[config.mk]
export PLATFORM = ihp-sg13g2
export DESIGN_NAME = shared_reg_arbiter
export DESIGN_NICKNAME = d
export VERILOG_FILES = /design/src/rtl/shared_reg_arbiter_pkg.sv /design/src/rtl/shared_reg_arbiter_hold_counter.sv /design/src/rtl/shared_reg_arbiter.sv
export SDC_FILE = /design/constraint.sdc
export NUM_CORES = 1
export LEC_CHECK = 0
export BUFFER_PORTS_ARGS = -buffer_cell sg13g2_buf_1
export CAP_MARGIN = 20
export CORE_AREA = 18 18 81 84
export CTS_CLUSTER_SIZE = 6
export DETAILED_ROUTE_END_ITERATION = 10
export DIE_AREA = 0 0 99 102
export PLACE_DENSITY_LB_ADDON = 0.1
export SLEW_MARGIN = 10
export SYNTH_ARGS = -nofsm -noshare
export SYNTH_HDL_FRONTEND = slang
export SYNTH_HIERARCHICAL = 1
export SYNTH_SLANG_ARGS = --single-unit
[constraint.sdc]
create_clock -name clk -period 1.7 [get_ports clk]
set_clock_uncertainty 0.15 [all_clocks]
set_input_delay 0.34 -clock clk [delete_from_list [all_inputs] [get_ports clk]]
set_output_delay 0.34 -clock clk [all_outputs]
set_load 0.02 [all_outputs]
[src/rtl/shared_reg_arbiter_pkg.sv]
// Shared types for the two-requester shared register arbiter.
package shared_reg_arbiter_pkg;

  localparam int HOLD_MAX = 255;
  // Counter only needs to reach HOLD_MAX-1
  localparam int HOLD_W   = $clog2(HOLD_MAX);
  localparam int STATE_W  = 2;

  typedef enum logic [STATE_W-1:0] {
    IDLE = 2'd0,
    OWN0 = 2'd1,
    OWN1 = 2'd2
  } state_e;

  function automatic state_e own_state(input logic idx);
    return idx ? OWN1 : OWN0;
  endfunction

endpackage

[src/rtl/shared_reg_arbiter_hold_counter.sv]
// Consecutive-write counter for the current owner; clear wins over enable,
// saturates at limit_i and flags reaching it.
module shared_reg_arbiter_hold_counter
  import shared_reg_arbiter_pkg::*;
(
  input  logic              clk,
  input  logic              rst_n,
  input  logic              clr_i,
  input  logic              en_i,
  input  logic [HOLD_W-1:0] limit_i,
  output logic              term_o
);

  logic [HOLD_W-1:0] cnt_q, cnt_d;

  always_comb begin
    cnt_d = cnt_q;
    if (clr_i)
      cnt_d = '0;
    else if (en_i && (cnt_q != limit_i))
      cnt_d = cnt_q + 1'b1;
  end

  always_ff @(posedge clk or negedge rst_n) begin
    if (!rst_n) cnt_q <= '0;
    else        cnt_q <= cnt_d;
  end

  assign term_o = (cnt_q == limit_i);

endmodule

[src/rtl/shared_reg_arbiter.sv]
// Round-robin arbiter with bounded hold time; sole writer of the shared
// register d on behalf of two requesters.
module shared_reg_arbiter
  import shared_reg_arbiter_pkg::*;
#(
  parameter int WIDTH    = 1,
  parameter int MAX_HOLD = 4
) (
  input  logic             clk,
  input  logic             reset,
  input  logic             req0,
  input  logic [WIDTH-1:0] data0,
  input  logic             req1,
  input  logic [WIDTH-1:0] data1,
  output logic             gnt0,
  output logic             gnt1,
  output logic [WIDTH-1:0] d,
  output logic             d_wr,
  output logic             owner
);

  localparam logic [HOLD_W-1:0] HOLD_LIM = HOLD_W'(MAX_HOLD - 1);

  state_e                 state_q, state_d;
  logic                   last_q;
  logic [1:0]             req;
  logic [1:0][WIDTH-1:0]  data;
  logic                   own_idx, cur_req, oth_req;
  logic                   wr_en, chg, term;

  assign req     = {req1, req0};
  assign data    = {data1, data0};
  assign own_idx = (state_q == OWN1);
  assign cur_req = req[own_idx];
  assign oth_req = req[~own_idx];

  always_comb begin
    state_d = state_q;
    wr_en   = 1'b0;
    case (state_q)
      IDLE: begin
        if (req0 && req1)  state_d = own_state(~last_q);
        else if (req0)     state_d = OWN0;
        else if (req1)     state_d = OWN1;
      end
      OWN0, OWN1: begin
        if (cur_req) begin
          wr_en = 1'b1;
          // Hand over right after the last allowed write, no idle gap
          if (oth_req && term) state_d = own_state(~own_idx);
        end else begin
          state_d = oth_req ? own_state(~own_idx) : IDLE;
        end
      end
      default: state_d = IDLE;
    endcase
  end

  assign chg = (state_d != state_q);

  shared_reg_arbiter_hold_counter u_hold (
    .clk     (clk),
    .rst_n   (reset),
    .clr_i   (chg),
    .en_i    (wr_en),
    .limit_i (HOLD_LIM),
    .term_o  (term)
  );

  always_ff @(posedge clk or negedge reset) begin
    if (!reset) begin
      state_q <= IDLE;
      gnt0    <= 1'b0;
      gnt1    <= 1'b0;
      last_q  <= 1'b1;
    end else begin
      state_q <= state_d;
      gnt0    <= (state_d == OWN0);
      gnt1    <= (state_d == OWN1);
      if (chg && (state_d != IDLE)) last_q <= (state_d == OWN1);
    end
  end

  always_ff @(posedge clk or negedge reset) begin
    if (!reset) begin
      d     <= '0;
      d_wr  <= 1'b0;
      owner <= 1'b0;
    end else begin
      d_wr <= wr_en;
      if (wr_en) begin
        d     <= data[own_idx];
        owner <= own_idx;
      end
    end
  end

endmodule

* Word-level counts from Yosys, hierarchy flattened
Index checks and enable logic that the tools add are counted.
** Storage, ports and cells
- Register bits :: 16
- Word-level logic and storage cells :: 46
** Operators by class
- Add/sub/neg operators :: 1
- Magnitude comparators :: 2
- Equality and inequality tests :: 7
- Multiplexer cells :: 19
- Bitwise operators :: 1
- Reductions and logical operators :: 8
** Operators with widths (number)
- $mux W2 :: 8
- $mux W8 :: 2
- $add A8 B1 Y8 const B :: 1
- $eq A8 B2 Y1 const B :: 1
- $mux W1 :: 8
- $ne A8 B2 Y1 const B :: 1
- $eq A2 B1 Y1 const B :: 2
- $eq A2 B2 Y1 const B :: 2
- $logic_and A1 B1 Y1 :: 4
- $lt A1 B2 Y1 const B :: 2
- $pmux W2 S2 :: 1
- $reduce_bool A2 Y1 :: 2
- $logic_not A2 Y1 :: 1
- $ne A2 B2 Y1 :: 1
- $reduce_or A2 Y1 :: 1
- $not A1 Y1 :: 1

* Depth between registers and ports, before layout
- Word-level depth :: 10
- Depth in mapped cells :: 9
- Gate-level depth less buffers :: 8

* Modules after synthesis
Netlist, hierarchy kept.
** By module, submodules not included
- shared_reg_arbiter_hold_counter :: instances 1, cells each 56, area an instance 910.8 µm², sequential area each 391.9 µm²
- shared_reg_arbiter :: instances 1, cells each 45, area an instance 689.5 µm², sequential area each 293.9 µm²

* Worst setup path before layout
OpenSTA, ideal clock, no wires.
- Path type :: reg2reg
- Start point :: register u_hold.cnt_q[1]
- End point :: register u_hold.cnt_q[3]
- Library setup time :: 122 ps
- Arrival time :: 1380 ps
- Required time :: 1428 ps
- Slack :: 49 ps
- Cell stages (with the launch flop) :: 10
- Path buffers :: 1
- Period minus slack after synthesis :: 1651 ps
- Cell sequence :: dfrbpq_1 xnor2_1 nand4_1 nor2_1 and2_1 o21ai_1 a21oi_1 buf_1 nor2_1 mux2_1
** On the way
- Longest elaborated chain between the ends :: 7
- Elaborated cells on any way between the ends :: 12
** RTL lines
- start, declared :: RTL line shared_reg_arbiter_hold_counter.sv:14 : logic [HOLD_W-1:0] cnt_q, cnt_d;
- start signal, assigned :: RTL line shared_reg_arbiter_hold_counter.sv:26 : else cnt_q <= cnt_d;
- $eq A8 B2 Y1 (*) :: RTL line shared_reg_arbiter_hold_counter.sv:29 : assign term_o = (cnt_q == limit_i);
- via term :: RTL line shared_reg_arbiter.sv:29 : logic wr_en, chg, term;
- $logic_and A1 B1 Y1 (*) :: RTL line shared_reg_arbiter.sv:50 : if (oth_req && term) state_d = own_state(~own_idx);
- $mux W2 (*) :: RTL line shared_reg_arbiter.sv:50
- $mux W2 (*) :: RTL line shared_reg_arbiter.sv:47 : if (cur_req) begin
- $pmux W2 S2 (*) :: RTL line shared_reg_arbiter.sv:40 : case (state_q)
- $ne A2 B2 Y1 (*) :: RTL line shared_reg_arbiter.sv:59 : assign chg = (state_d != state_q);
- via chg :: RTL line shared_reg_arbiter.sv:29
- $mux W8 or $reduce_bool A2 Y1 (tied branches)
Mark *: on every way through the listed nets, which the timed path passes. The rest lies on a longest branch. The select of a mux whose other input is x is not followed.
A chain may end at the register's enable or synchronous reset.

* Worst setup path in the final report
- Start point :: register u_hold.cnt_q[0]
- End point :: register u_hold.cnt_q[4]
Same word-level chain as after synthesis.

==> key figures <==
Outcome
  • Outcome: complete, no violations

Drt
  • Post-DR vias/cell: 5.477
  • DRT Wirelength: 2.595 mm
  • Initial DRC Count: 51
  • Routed wire per std cell: 20.27 um
  • Vias: ~700
  • DRT Pass-1 Iters: 4
  • Routed wl Metal4: 0 um
  • WL Metal2: 1.544 mm
  • Detailed-route DRC error count: 0
  • ANT nets after route: 0
  • Metal3 WL: between 1 and 1.5 mm

Floorplanning
  • Die width: 99 um
  • Die area: around 10,000 um2
  • CORE AREA: roughly 4000 um2
  • Initial core utilization: about two fifths
  • I/O pin total: 11
  • Row cnt: 17
  • Well Taps: 0
  • Die Height: 102 um

CTS
  • Total CTS buffers: 3
  • Clk Latency, worst-skew pair: 0.18 ns
  • CTS tree: built
  • Hold_buf cts: 0
  • H-tree levels: 1
  • Post-CTS Setup Inserts: 0
  • Clk slew on worst S/H paths: 0.08 ns
  • Clock root buffer: buf_2
  • Clk sinks: 14
  • Clock Path Buffers: 2

Synthesis
  • Syn Area/Cell: 15.84 um2
  • Sequential area share after synthesis: 42.86%
  • Synth cell types: 26
  • Post-synth top area share: 42.86%
  • Dominant cells by area after synthesis: dfrbpq_1, xnor2_1, mux2_1, nor2b_1, nor2_1
  • Most frequent cells after synthesis: dfrbpq_1, nor2_1, nor2b_1
  • Syn Inst Count: 101
  • #FFs+latches synth: 14
  • Cell Area, Synth: roughly 1600 um2
  • Area leader, netlist: dfrbpq_1
  • Most frequent cell after synthesis: dfrbpq_1
  • Most used DFF post-synth: dfrbpq_1
  • Ys Warns: 4

Global route
  • Vias in the first global route: 718
  • Metal2 Usage GRT: 10.20%
  • Initial antenna violation count: 0
  • GRT busiest layer: Metal2
  • Largest net degree at the start of global routing: 9
  • GR Util Metal3: 5.871%
  • First-pass GRT wire length: 4.348 mm
  • GR Util Metal4: 0%
  • Gr ovfl total: 0
  • Total GRT Usage: roughly 3.9%

Job
  • Max-cap check violation count: 0

Worst setup path
  • Reg2reg start: u_hold/cnt_q[0]
  • Worst setup SP type: register
  • Worst Setup Path Type: register to register
  • Worst Path Max Fanout: 8
  • Crit path arrival time: between 1 and 1.5 ns
  • FF-to-FF path depth: 9
  • Register-to-register path setup slack: about 0.17 ns
  • R2r endpoint: u_hold/cnt_q[4]
  • Worst path required time: around 1.6 ns
  • Setup crit end kind: register

Power
  • VDD IR-drop max: 0.001715 V
  • LEAKAGE: 141.4 nW
  • PD cells: 415.5 nW/um2
  • Comb power frac: 18.6%
  • Internal: 580.8 uW
  • Clk network pwr share: 13.9%
  • Share of power burned in registers: 67.5%
  • NetSw: approximately 170 uW
  • Sw Ratio: approximately 22%

Placement
  • Gp weighted congestion: 0.4482
  • Post-DP HPWL: 2.046 mm
  • IO Port Bufs: 10

Timing
  • Crit share post-route: between 90 and 100%
  • Max Slew Vio Count: 0
  • Setup TNS Final: 0 ns
  • Unrepaired setup endpoints after global routing: no
  • Fin. Hold Viols: 0
  • Final setup fails: 0
  • Post-layout min period: 1.535 ns
  • Slew Limit Headroom: 88.54%
  • WHS: approximately 0.17 ns
  • Worst Max-Slew Pin Slew: 0.2872 ns
  • Max-fanout violation count: 0
  • Fmax: 651.5 MHz

Min path
  • Hold Path Cell Cnt: 2
  • Hold Path End: owner
  • HP Start: owner
  • Worst hold path class: register to register

Finish
  • Area of the multi-input gates: 845.5 um2
  • Final net count: 136
  • Ratio of cells with drive above 1 in the final layout: 7.031%
  • Area Growth Syn to Fin: 12.47%
  • Filler cell count: 260
  • Final Util: 44.89%
  • Sequential Area: 687.7 um2
  • N_diodes: 0
worst max-delay path by stage:
stage | start | to | depth (start not counted)
floorplan | u_hold/cnt_q[1] | u_hold/cnt_q[3] | 9
global placement | u_hold/cnt_q[1] | u_hold/cnt_q[4] | 9
detailed placement | u_hold/cnt_q[1] | u_hold/cnt_q[7] | 9
CTS | u_hold/cnt_q[1] | u_hold/cnt_q[4] | 9
global route | u_hold/cnt_q[0] | u_hold/cnt_q[5] | 9
finish | u_hold/cnt_q[0] | u_hold/cnt_q[4] | 9
layout make-up:
cell class / instances / area share (%)
Inverter: 5 / 1.512
Timing Repair Buffer: 20 / 8.569
Clock buffer: 3 / 1.512
Multi-Input combinational cell: 78 / 46.98
Tie cell: 8 / 3.226
Sequential cell: 14 / 38.21
flip-flops by register name (all words and copies together), names as in the netlist:
signal        count
gnt1              1
u_hold/cnt_q      8
gnt0              1
d                 1
d_wr              1
last_q            1
owner             1
logic make-up after synthesis:
group | synth area share (%)
AO/OA/AOI/OAI | 12.13
XOR/XNOR | 8.163
buffers and inverters | 3.628
flip-flops | 42.86
multiplexers | 7.937
other | 0.9070
AND/OR/NAND/NOR | 24.38
placed cells by master, fill, tap and decap left out, types with 2 or more instances in the layout:
| cell type | instances |
|---|---|
| inv_1 | 5 |
| buf_2 | 4 |
| nand2_1 | 2 |
| and2_1 | 2 |
| nor3_1 | 2 |
| tielo | 6 |
| tiehi | 2 |
| nand3_1 | 3 |
| dfrbpq_1 | 13 |
| nand4_1 | 2 |
| nor2b_1 | 10 |
| nor2_1 | 11 |
| buf_1 | 18 |
| nand3b_1 | 2 |
| o21ai_1 | 8 |
| or3_1 | 2 |
| mux2_1 | 7 |
| a21oi_1 | 9 |
| xnor2_1 | 9 |
| a21o_1 | 2 |
critical path: stages, from the launching register on:
cell	delay, ns
dfrbpq_1	0.25
xnor2_1	0.11
nand4_1	0.19
nor2_2	0.11
buf_2	0.12
a21oi_1	0.07
a21oi_1	0.12
buf_4	0.15
nor2_1	0.04
mux2_1	0.12
power by group through the flow:
stage / Clock [mW] / Sequential, mW / Combinational [mW]
global route: 0.121 / 0.507 / 0.157
detailed placement: 0 / 0.516 / 0.138
finish: 0.104 / 0.505 / 0.139
global placement: 0 / 0.515 / 0.137
floorplan: 0 / 0.528 / 0.0812
CTS: 0.107 / 0.505 / 0.138
metrics by stage:
step	worst slack [ns]	cell area [um2]	std cells	total power, mW
2_1_floorplan	0.04855	1644	107	0.6093
3_3_place_gp	0.1280	1760	125	0.6521
3_5_place_dp	0.08673	1760	125	0.6538
4_1_cts	0.06076	1787	128	0.7509
5_1_grt	0.002909	1800	128	0.7840
6_report	0.1650	1800	128	0.7478
metal layers:
metal | share of wire (%) | vias up
Metal2 | 59 | 298
Metal1 | - | 403
Metal4 | 0 | 0
Metal3 | 41 | 0
Metal5 | 0 | -
what timing repair did:
item	in CTS	in global routing
gates resized for setup	0	4
hold endpoints to repair	0	0
setup endpoints to repair	0	5
Note: power is estimated with default switching activity, not from simulation.
